--- src/rtl/log2_scan_if.sv ---
// Request/response bus of the sequential leading/trailing-one detector.
// The master side issues vectors and takes results; the slave side is the detector.
interface log2_scan_if #(
  parameter int unsigned BIN_SIZE  = 32,
  parameter int unsigned BOUT_SIZE = 5
);
  logic                 in_valid;
  logic                 in_ready;
  logic [BIN_SIZE-1:0]  in_vector;
  logic                 in_mode;
  logic                 out_valid;
  logic                 out_ready;
  logic [BOUT_SIZE-1:0] out_number;
  logic                 out_zero;

  modport master (
    output in_valid, in_vector, in_mode, out_ready,
    input  in_ready, out_valid, out_number, out_zero
  );

  modport slave (
    input  in_valid, in_vector, in_mode, out_ready,
    output in_ready, out_valid, out_number, out_zero
  );
endinterface

--- src/rtl/log2_scan.sv ---
// Multi-cycle leading/trailing-one detector: scans CHUNK bits per cycle and
// returns the highest (mode 0) or lowest (mode 1) set bit index, plus a zero flag.
module log2_scan #(
  parameter int unsigned BIN_SIZE  = 32,
  parameter int unsigned BOUT_SIZE = 5,
  parameter int unsigned CHUNK     = 8
) (
  input  logic        clk,
  input  logic        rst_n,
  log2_scan_if.slave  bus
);
  localparam int unsigned NCHUNK = BIN_SIZE / CHUNK;
  localparam int unsigned KW     = (NCHUNK > 1) ? $clog2(NCHUNK) : 1;
  localparam int unsigned CW     = (CHUNK > 1) ? $clog2(CHUNK) : 1;

  if (BOUT_SIZE < $clog2(BIN_SIZE)) begin : g_bad_bout
    $error("log2_scan: BOUT_SIZE too small for BIN_SIZE");
  end
  if ((BIN_SIZE % CHUNK) != 0 || NCHUNK < 1) begin : g_bad_chunk
    $error("log2_scan: BIN_SIZE must be a non-zero multiple of CHUNK");
  end

  typedef enum logic [1:0] {IDLE, SCAN, DONE} state_e;

  state_e               state_q, state_d;
  logic [BIN_SIZE-1:0]  vec_q, vec_d;
  logic                 mode_q, mode_d;
  logic [KW-1:0]        k_q, k_d;
  logic [BOUT_SIZE-1:0] number_q, number_d;
  logic                 zero_q, zero_d;

  logic [KW-1:0]        idx_c;
  logic [CHUNK-1:0]     chunk_c;
  logic [CW-1:0]        bit_c;
  logic [BOUT_SIZE-1:0] number_c;

  // Chunk under inspection: top-down for mode 0, bottom-up for mode 1.
  always_comb begin
    idx_c   = mode_q ? k_q : (KW'(NCHUNK - 1) - k_q);
    chunk_c = '0;
    for (int unsigned c = 0; c < NCHUNK; c++) begin
      if (idx_c == KW'(c)) chunk_c = vec_q[c*CHUNK +: CHUNK];
    end
  end

  // Priority pick inside the chunk; later loop hits override earlier ones.
  always_comb begin
    bit_c = '0;
    for (int unsigned b = 0; b < CHUNK; b++) begin
      if (!mode_q && chunk_c[b])           bit_c = CW'(b);
      if (mode_q && chunk_c[CHUNK-1-b])    bit_c = CW'(CHUNK - 1 - b);
    end
    number_c = BOUT_SIZE'(idx_c) * BOUT_SIZE'(CHUNK) + BOUT_SIZE'(bit_c);
  end

  always_comb begin
    state_d  = state_q;
    vec_d    = vec_q;
    mode_d   = mode_q;
    k_d      = k_q;
    number_d = number_q;
    zero_d   = zero_q;
    unique case (state_q)
      IDLE: begin
        if (bus.in_valid) begin
          vec_d   = bus.in_vector;
          mode_d  = bus.in_mode;
          k_d     = '0;
          state_d = SCAN;
        end
      end
      SCAN: begin
        if (chunk_c != '0) begin
          number_d = number_c;
          zero_d   = 1'b0;
          state_d  = DONE;
        end else if (k_q == KW'(NCHUNK - 1)) begin
          number_d = '0;
          zero_d   = 1'b1;
          state_d  = DONE;
        end else begin
          k_d = k_q + KW'(1);
        end
      end
      DONE: begin
        if (bus.out_ready) state_d = IDLE;
      end
      default: state_d = IDLE;
    endcase
  end

  always_ff @(posedge clk or negedge rst_n) begin
    if (!rst_n) begin
      state_q  <= IDLE;
      vec_q    <= '0;
      mode_q   <= 1'b0;
      k_q      <= '0;
      number_q <= '0;
      zero_q   <= 1'b0;
    end else begin
      state_q  <= state_d;
      vec_q    <= vec_d;
      mode_q   <= mode_d;
      k_q      <= k_d;
      number_q <= number_d;
      zero_q   <= zero_d;
    end
  end

  assign bus.in_ready   = (state_q == IDLE);
  assign bus.out_valid  = (state_q == DONE);
  assign bus.out_number = number_q;
  assign bus.out_zero   = zero_q;
endmodule

--- src/flat_wrapper.sv ---
// flat-port wrapper written by rule: the top's interface ports become plain ports
module log2_scan_flat 
#(
  parameter int unsigned BIN_SIZE  = 32,
  parameter int unsigned BOUT_SIZE = 5,
  parameter int unsigned CHUNK     = 8
)
  (clk, rst_n, bus_in_valid, bus_in_vector, bus_in_mode, bus_out_ready, bus_in_ready, bus_out_valid, bus_out_number, bus_out_zero);
  log2_scan_if #(.BIN_SIZE(BIN_SIZE), .BOUT_SIZE(BOUT_SIZE)) bus_i ();
  input  logic clk;
  input  logic rst_n;
  input wire logic [$bits(bus_i.in_valid)-1:0] bus_in_valid;
  input wire logic [$bits(bus_i.in_vector)-1:0] bus_in_vector;
  input wire logic [$bits(bus_i.in_mode)-1:0] bus_in_mode;
  input wire logic [$bits(bus_i.out_ready)-1:0] bus_out_ready;
  output wire logic [$bits(bus_i.in_ready)-1:0] bus_in_ready;
  output wire logic [$bits(bus_i.out_valid)-1:0] bus_out_valid;
  output wire logic [$bits(bus_i.out_number)-1:0] bus_out_number;
  output wire logic [$bits(bus_i.out_zero)-1:0] bus_out_zero;
  assign bus_i.in_valid = bus_in_valid;
  assign bus_i.in_vector = bus_in_vector;
  assign bus_i.in_mode = bus_in_mode;
  assign bus_i.out_ready = bus_out_ready;
  assign bus_in_ready = bus_i.in_ready;
  assign bus_out_valid = bus_i.out_valid;
  assign bus_out_number = bus_i.out_number;
  assign bus_out_zero = bus_i.out_zero;
  log2_scan #(.BIN_SIZE(BIN_SIZE), .BOUT_SIZE(BOUT_SIZE), .CHUNK(CHUNK)) u_core (.clk(clk), .rst_n(rst_n), .bus(bus_i));
endmodule
--- config.mk ---
export PLATFORM = asap7
export DESIGN_NAME = log2_scan_flat
export DESIGN_NICKNAME = d
export VERILOG_FILES = /design/src/rtl/log2_scan_if.sv /design/src/rtl/log2_scan.sv /design/src/flat_wrapper.sv
export SDC_FILE = /design/constraint.sdc
export NUM_CORES = 1
export LEC_CHECK = 0
export ABC_AREA = 1
export BUFFER_PORTS_ARGS = -buffer_cell BUFx2_ASAP7_75t_R
export CORE_ASPECT_RATIO = 1.25
export CORE_MARGIN = 1
export CORE_UTILIZATION = 60
export CORNER = BC
export CTS_BUF_LIST = BUFx4_ASAP7_75t_R BUFx8_ASAP7_75t_R
export DETAILED_ROUTE_END_ITERATION = 8
export GPL_ROUTABILITY_DRIVEN = 0
export PLACE_DENSITY = 0.84
export SLEW_MARGIN = 40
export SYNTH_ARGS = -nofsm -noshare
export SYNTH_HDL_FRONTEND = slang
export SYNTH_SLANG_ARGS = --single-unit
export TNS_END_PERCENT = 1
--- constraint.sdc ---
# times in ps, capacitances in fF
create_clock -name clk -period 460 [get_ports clk]
set_input_delay 69 -clock clk [delete_from_list [all_inputs] [get_ports clk]]
set_output_delay 69 -clock clk [all_outputs]
set_load 2 [all_outputs]
==> results of run 1 <==
logic make-up after synthesis:
group | synth area share
simple gates | 0.422
buf+inv | 0.0718
compound gates | 0.129
flops | 0.362
xor+xnor | 0.0142
other cells | 0.000971
path summary, 6_finish.rpt:
| kind | start | endpoint | slack (ps) | cells past startpoint |
|---|---|---|---|---|
| setup / recovery | u_core.mode_q | u_core.bus.out_number[1] | 116 | 11 |
| max in group asynchronous | rst_n | u_core.vec_q[19] | 380 | 1 |
| hold reg to reg | u_core.bus.out_number[4] | u_core.bus.out_number[4] | 38 | 1 |
| hold / removal | u_core.bus.out_number[4] | u_core.bus.out_number[4] | 38 | 1 |
| min in group asynchronous | rst_n | u_core.k_q[0] | 47 | 1 |
| setup reg to reg | u_core.mode_q | u_core.bus.out_number[1] | 116 | 11 |
stage by stage:
step                      utilization  hold slack (ps)  setup slack, ps  std cells  cell area [um^2]
after floorplan                     -             36.9              206        399              46.9
after CTS                       0.710             38.3              119        508              51.8
after detailed placement        0.699             38.2              123        500              51.0
final                           0.714             38.3              116        510              52.1
after global placement          0.699             37.9              130        500              51.0
after global routing            0.714             40.0              107        510              52.1
cell usage in the layout (no fill, tap or decap), drive strengths merged:
| cell type | n |
|---|---|
| XOR2 | 2 |
| NAND3 | 9 |
| AOI21 | 5 |
| TIEHI | 43 |
| DFFASRHQN | 43 |
| AOI22 | 5 |
| NOR3 | 5 |
| NOR2 | 63 |
| OA21 | 4 |
| XNOR2 | 2 |
| AO21 | 36 |
| AND2 | 3 |
| OAI21 | 7 |
| INV | 49 |
| BUF | 52 |
| OAI22 | 1 |
| AND3 | 33 |
| NAND2 | 78 |
critical path: cells and delay by family, from the launching register on:
family	cells	cell delay, ps
compound gates	1	20
simple gates	9	165
xor+xnor	1	63
flops	1	75
state kept, by name, summed over array words and instances (netlist names):
signal                 count
u_core.k_q                 2
u_core.mode_q              1
u_core.bus.out_number      5
u_core.bus.out_zero        1
u_core.vec_q              32
u_core.state_q             2
area by class of cell:
type                    count  area, um^2
clock inverters             2       0.131
fillers                   412        20.9
tie cells                  43        1.88
repair buffers             46        3.50
clock buffers               6       0.685
multi-input cells         253        25.5
well taps                  70        2.04
inverters                  47        2.06
flip-flops and latches     43        16.3
routing by layer:
metal / track usage / vias up
M3: 0.216 / 146
M2: 0.179 / 1638
M4: 0.0217 / 28
M5: 0.0330 / 0
M7: 0 / -
M6: 0 / 0
M1: - / 1241
==> impl_metrics.csv, run 1 <==
group,metric,value,unit
detailed_routing,wl_m2,277,um
detailed_routing,dr.pass1.iters,3,
setup_path,crit_top_cell,"NAND2x1",
setup_path,critical_path_required,490,ps
setup_path,worstPathCellList,"XOR2x2 > NOR2x1 > NAND2x1 > NAND2x1 > NOR2x2 > NAND2x2 > NOR2x2 > AOI21x1 > NOR2x2 > NAND2x1 > NAND2x1",
floorplanning,fp.coreArea,73.0,um^2
detailed_routing,wl_per_cell,1.60,um
sta,slew_headroom,0.563,
detailed_routing,drt_iter0_drc,54,
logic_synthesis,yosys.area.top_type_share,0.362,
detailed_routing,routed_wirelength,818,um
global_route,grt_pass1_wl,1360,um
placed_design,dp_hpwl,673,um
sta,worst_slew_pin_slew,140,ps
logic_synthesis,synth_area_leaders,"DFFASRHQNx1 36%, NAND2x1 13%, NOR2x1 10%",
clocking,cts_buffers,5,
clocking,post-cts-setup-buffer-count,0,
logic_synthesis,yosysSeqAreaShare,0.362,
detailed_routing,dr_wl_m3,446,um
clocking,hold_buffers,0,
placed_design,portBuffers,44,
sta,max_freq,2910,MHz
global_route,grt_max_degree,44,
logic_synthesis,synth.distinct_cells,22,
logic_synthesis,synth_most_common_cell,"NAND2x1",
clocking,cts_tree,"built",
clocking,h-tree-depth,2,
global_route,grt.overflow.total,0,
detailed_routing,via_count,3053,
logic_synthesis,async_reset_ff_frac,1.00,
setup_path,crit_arrival,374,ps
sta,rsz0062_at_grt,"no",
logic_synthesis,synth_top_flop_cell,"DFFASRHQNx1",
sta,final.period_utilization,0.748,
sta,fin_skew,2.57,ps
floorplanning,die_x,9.75,um
floorplanning,rows,35,
min_path,hold_class,"register to register",
final_layout,syn_to_final_growth,15.6,%
global_route,grt_pass1_vias,3024,
floorplanning,die-area,114,um^2
logic_synthesis,avgSynthCellArea,0.126,um^2
detailed_routing,dr_wl_m4,56,um
run,cap_violations,0,
run_status,status,"finished clean",
clocking,clk_path_buf_depth,2,
logic_synthesis,syn_inst,357,
setup_path,worstPathMaxFanout,13,
detailed_routing,drc,0,
global_route,grt_util_all_layers,0.0931,
logic_synthesis,synth_area_leader_cell,"DFFASRHQNx1",
clocking,cts-root-buf,"BUFx4",
detailed_routing,via_per_inst,5.99,
logic_synthesis,netlist_area,45.1,um^2
sta,setup_viol,0,
detailed_routing,final_antenna_net_count,0,
setup_path,cp_slowest_cell,"DFFASRHQNx1",
clocking,clk_pin_slew_worst_paths,19,ps
floorplanning,io_pins,45,
final_layout,layout-drive-gt1-share,0.198,
logic_synthesis,yosysWarningCount,1,
sta,layout_min_cycle_time,344,ps
setup_path,cp-end-kind,"register",
setup_path,slowest_delay,75,ps
sta,finalHoldViolCount,0,
sta,drv_slew,0,
sta,setup_tns,0,ps
floorplanning,die_h,11.7,um
final_layout,finalNetCount,476,
floorplanning,initial_utilization,0.618,
setup_path,crit_type,"register to register",
detailed_routing,top_layer,"M5",
logic_synthesis,yosys-top-cells-count,"67 x NAND2x1, 52 x NOR2x1, 47 x INVx1",
final_layout,n_antenna_cell,0,
clocking,cts_resized,0,
setup_path,cp-start-kind,"register",
clocking,insertion_delay,43,ps
logic_synthesis,ys_ff_latch,43,
clocking,clkSinkCount,43,
Power of run 1 is not shown: default switching activity piles up to over one toggle a cycle in this logic, so the estimate is an artifact.
==> inputs of run 2 (changes only) <==
--- a/config.mk
+++ b/config.mk
@@ -9,12 +9,12 @@
 export BUFFER_PORTS_ARGS = -buffer_cell BUFx2_ASAP7_75t_R
 export CORE_ASPECT_RATIO = 1.25
 export CORE_MARGIN = 1
-export CORE_UTILIZATION = 60
+export CORE_UTILIZATION = 54
 export CORNER = BC
 export CTS_BUF_LIST = BUFx4_ASAP7_75t_R BUFx8_ASAP7_75t_R
 export DETAILED_ROUTE_END_ITERATION = 8
 export GPL_ROUTABILITY_DRIVEN = 0
-export PLACE_DENSITY = 0.84
+export PLACE_DENSITY = 0.8
 export SLEW_MARGIN = 40
 export SYNTH_ARGS = -nofsm -noshare
 export SYNTH_HDL_FRONTEND = slang
==> constraint.sdc (replaced) <==
# times in ps, capacitances in fF
create_clock -name clk -period 298 [get_ports clk]
set_input_delay 44.7 -clock clk [delete_from_list [all_inputs] [get_ports clk]]
set_output_delay 44.7 -clock clk [all_outputs]
set_load 2 [all_outputs]
==> impl_metrics.csv, run 2 (synthesis results as in run 1) <==
group,metric,value,unit
run_status,status,"finished clean",
sta,setup_tns,0,ps
setup_path,cp-end-kind,"register",
clocking,hold_buffers,0,
clocking,cts_buffers,5,
sta,worst_slew_pin_slew,143,ps
final_layout,layout-drive-gt1-share,0.205,
sta,rsz0062_at_grt,"no",
detailed_routing,drc,0,
floorplanning,initial_utilization,0.557,
setup_path,worstPathMaxFanout,10,
clocking,h-tree-depth,2,
clocking,clkSinkCount,43,
detailed_routing,wl_m2,299,um
setup_path,critical_path_required,328,ps
floorplanning,io_pins,45,
floorplanning,die_x,10.2,um
setup_path,crit_type,"register to register",
clocking,cts_tree,"built",
detailed_routing,final_antenna_net_count,0,
final_layout,layout_common_cells,"67 x NAND2x1, 52 x NOR2x1, 47 x INVx1",
global_route,grt.overflow.total,0,
placed_design,dp_hpwl,663,um
final_layout,final_common_cell,"NAND2x1",
detailed_routing,wl_per_cell,1.59,um
detailed_routing,via_per_inst,5.94,
sta,max_freq,3690,MHz
floorplanning,die_h,12.2,um
clocking,post-cts-setup-buffer-count,0,
sta,setup_viol,0,
sta,layout_min_cycle_time,271,ps
floorplanning,fp.coreArea,80.9,um^2
clocking,cts_resized,0,
clocking,clk_path_buf_depth,2,
final_layout,syn_to_final_growth,16.9,%
global_route,grt_max_degree,44,
final_layout,largest-register,"u_core.vec_q",
placed_design,portBuffers,44,
clocking,clk_pin_slew_worst_paths,18,ps
clocking,insertion_delay,42,ps
final_layout,n_antenna_cell,0,
global_route,grt_pass1_wl,1380,um
sta,slew_headroom,0.554,
detailed_routing,drt_iter0_drc,77,
detailed_routing,dr_wl_m3,439,um
sta,drv_slew,0,
run,cap_violations,0,
clocking,cts-root-buf,"BUFx4",
final_layout,largest_reg_flops,32,
setup_path,crit_arrival,301,ps
detailed_routing,routed_wirelength,825,um
global_route,grt_pass1_vias,3009,
sta,final.period_utilization,0.910,
global_route,grt_util_all_layers,0.0875,
setup_path,cp-start-kind,"register",
floorplanning,die-area,124,um^2
detailed_routing,dr_wl_m4,56,um
final_layout,final_core_util,0.651,
detailed_routing,via_count,3077,
sta,fin_skew,2.64,ps
sta,hold_slack,17.7,ps
sta,finalHoldViolCount,0,
detailed_routing,dr.pass1.iters,4,
floorplanning,rows,37,
final_layout,finalNetCount,480,
min_path,hold_class,"primary input to register",
==> run 2: final cells by class <==
class | instances | area (um^2)
tap | 74 | 2.16
multi-input combinational | 253 | 25.5
fill | 450 | 28.2
tie | 43 | 1.88
timing repair buffer | 50 | 3.85
clock buffer | 8 | 0.962
inverter | 47 | 2.06
sequential | 43 | 16.3
==> run 2: worst max-delay path, cell delays in order, from the launching register on <==
cell	delay, ps
DFFASRHQNx1	59
XOR2x2	34
BUFx6f	20
NOR2x2	22
NAND2x1	15
NAND2x1	11
NOR2x2	13
NAND2x2	11
NOR2x2	16
AOI21x1	20
NOR2x2	14
NAND2x1	9
NAND2x1	10
==> run 2: metrics by stage <==
step / worst slack [ps] / instance area (um^2) / std cells
6_report: 26.7 / 52.7 / 518
5_1_grt: 16.7 / 52.7 / 518
4_1_cts: 28.6 / 52.7 / 518
3_5_place_dp: 31.5 / 51.7 / 510
3_3_place_gp: 36.3 / 51.7 / 510
2_1_floorplan: 43.6 / 46.9 / 399
==> run 2: final timing paths <==
check | from | to | slack (ps) | cells after the start
min in group asynchronous | rst_n | u_core.state_q[0] | 24 | 1
hold / removal | bus_out_ready | u_core.state_q[1] | 18 | 3
hold reg to reg | u_core.bus.out_number[4] | u_core.bus.out_number[4] | 38 | 1
setup reg to reg | u_core.mode_q | u_core.bus.out_number[1] | 27 | 12
max in group asynchronous | rst_n | u_core.vec_q[22] | 240 | 1
setup / recovery | u_core.mode_q | u_core.bus.out_number[1] | 27 | 12
==> run 2: routing by layer <==
metal / share of wire / GRT usage / vias to the layer above
M5: 0.036 / 0.0292 / 0
M7: 0 / 0 / -
M6: 0 / 0 / 0
M3: 0.53 / 0.189 / 141
M2: 0.36 / 0.185 / 1662
M1: - / - / 1249
M4: 0.068 / 0.0228 / 25
Power of run 2 is left out for the same reason.
==> inputs of run 3 (changes only) <==
--- a/config.mk
+++ b/config.mk
@@ -7,7 +7,6 @@
 export LEC_CHECK = 0
 export ABC_AREA = 1
 export BUFFER_PORTS_ARGS = -buffer_cell BUFx2_ASAP7_75t_R
-export CORE_ASPECT_RATIO = 1.25
 export CORE_MARGIN = 1
 export CORE_UTILIZATION = 54
 export CORNER = BC
@@ -15,6 +14,7 @@
 export DETAILED_ROUTE_END_ITERATION = 8
 export GPL_ROUTABILITY_DRIVEN = 0
 export PLACE_DENSITY = 0.8
+export SKIP_LAST_GASP = 1
 export SLEW_MARGIN = 40
 export SYNTH_ARGS = -nofsm -noshare
 export SYNTH_HDL_FRONTEND = slang
==> impl_metrics.csv, run 3 (synthesis results as in run 1) <==
group,metric,value,unit
sta,setup_tns,0,ps
sta,max_freq,3580,MHz
global_route,grt_util_all_layers,0.0869,
clocking,insertion_delay,42,ps
sta,slew_headroom,0.552,
floorplanning,rows,33,
setup_path,reg2reg_from,"u_core.mode_q",
clocking,h-tree-depth,2,
clocking,clk_path_buf_depth,2,
run,cap_violations,0,
final_layout,final_common_cell,"NAND2x1",
setup_path,crit_arrival,308,ps
setup_path,cp-start-kind,"register",
setup_path,worstPathMaxFanout,7,
run_status,status,"finished clean",
detailed_routing,via_per_inst,5.97,
clocking,cts_resized,0,
placed_design,dp_hpwl,669,um
sta,layout_min_cycle_time,279,ps
placed_design,dpl_cell_area,51.5,um^2
sta,final.period_utilization,0.937,
setup_path,r2r_cells,12,
sta,hold_slack,19.9,ps
setup_path,endpoint,"u_core.bus.out_number[2]",
final_layout,largest_reg_flops,32,
min_path,hold_class,"primary input to register",
floorplanning,fp.coreArea,80.8,um^2
detailed_routing,drt_iter0_drc,50,
detailed_routing,via_count,3046,
setup_path,cp-end-kind,"register",
global_route,grt_max_degree,44,
final_layout,largest-register,"u_core.vec_q",
detailed_routing,wl_per_cell,1.59,um
clocking,post-cts-setup-buffer-count,0,
setup_path,rr_endpoint,"u_core.bus.out_number[2]",
clocking,hold_buffers,0,
floorplanning,die_h,11.1,um
final_layout,syn_to_final_growth,16.0,%
global_route,grt_pass1_wl,1380,um
clocking,cts_buffers,5,
clocking,cts-root-buf,"BUFx4",
placed_design,place_ws,22.5,ps
clocking,clkSinkCount,43,
detailed_routing,routed_wirelength,812,um
sta,rsz0062_at_grt,"no",
clocking,cts_tree,"built",
setup_path,rrSetupSlack,19,ps
detailed_routing,drc,0,
floorplanning,io_pins,45,
detailed_routing,final_antenna_net_count,0,
floorplanning,initial_utilization,0.558,
floorplanning,die-area,124,um^2
final_layout,fin_area,52.3,um^2
sta,drv_slew,0,
sta,fin_skew,2.65,ps
placed_design,portBuffers,44,
global_route,grt_pass1_vias,2975,
final_layout,layout_common_cells,"67 x NAND2x1, 52 x NOR2x1, 47 x INVx1",
sta,finalHoldViolCount,0,
clocking,clk_pin_slew_worst_paths,18,ps
final_layout,layout-drive-gt1-share,0.205,
floorplanning,die_x,11.1,um
final_layout,n_antenna_cell,0,
sta,setup_viol,0,
sta,worst_slew_pin_slew,143,ps
sta,fin_ws,18.6,ps
setup_path,crit_start,"u_core.mode_q",
final_layout,finalNetCount,481,
detailed_routing,dr.pass1.iters,4,
setup_path,critical_path_required,327,ps
global_route,grt.overflow.total,0,
setup_path,crit_type,"register to register",
run 3: cell types whose count changed in the layout (fill, tap and decap cells not counted):
cell,before,now
BUFx8,2,1
INVx2,0,1
BUFx6f,2,1
BUFx4,6,5
BUFx3,4,6
run 3: cell type report:
type                            instances  area, um^2
Clock buffer                            6       0.685
Clock inverter                          1      0.0583
Fill cell                             478        28.6
Inverter                               47        2.06
Multi-Input combinational cell        253        25.5
Sequential cell                        43        16.3
Tap cell                               66        1.92
Tie cell                               43        1.88
Timing Repair Buffer                   51        3.88
run 3: worst min-delay path by stage:
stage,endpoint,slack (ps),cells past startpoint,from
global placement,u_core.bus.out_number[3],38,1,u_core.bus.out_number[3]
detailed placement,u_core.bus.out_number[3],38,1,u_core.bus.out_number[3]
floorplan,u_core.bus.out_number[0],28,0,rst_n
finish,u_core.state_q[1],20,3,bus_out_ready
global route,u_core.state_q[1],19,3,bus_out_ready
CTS,u_core.state_q[1],18,3,bus_out_ready
run 3: critical path, stage by stage, from the launching register on:
cell	delay, ps
DFFASRHQNx1	61
XOR2x2	47
NOR2x1	16
BUFx3	23
NAND2x1	12
NAND2x1	11
NOR2x2	13
NAND2x2	12
NOR2x2	16
AOI21x1	19
NOR2x2	14
NAND2x1	9
NAND2x1	11
run 3: layer usage:
metal	routed length [um]	share of wire	global-route usage	vias to the layer above
M4	61	0.075	0.0219	26
M2	320	0.39	0.197	1632
M1	-	-	-	1250
M5	26	0.032	0.0224	0
M7	0	0	0	-
M3	403	0.50	0.181	138
M6	0	0	0	0
run 3: metrics by stage:
stage               instances  utilization
floorplan                 399            -
global placement          503        0.637
detailed placement        503        0.637
CTS                       510        0.647
global route              510        0.647
finish                    510        0.647
Power of run 3 is left out for the same reason.
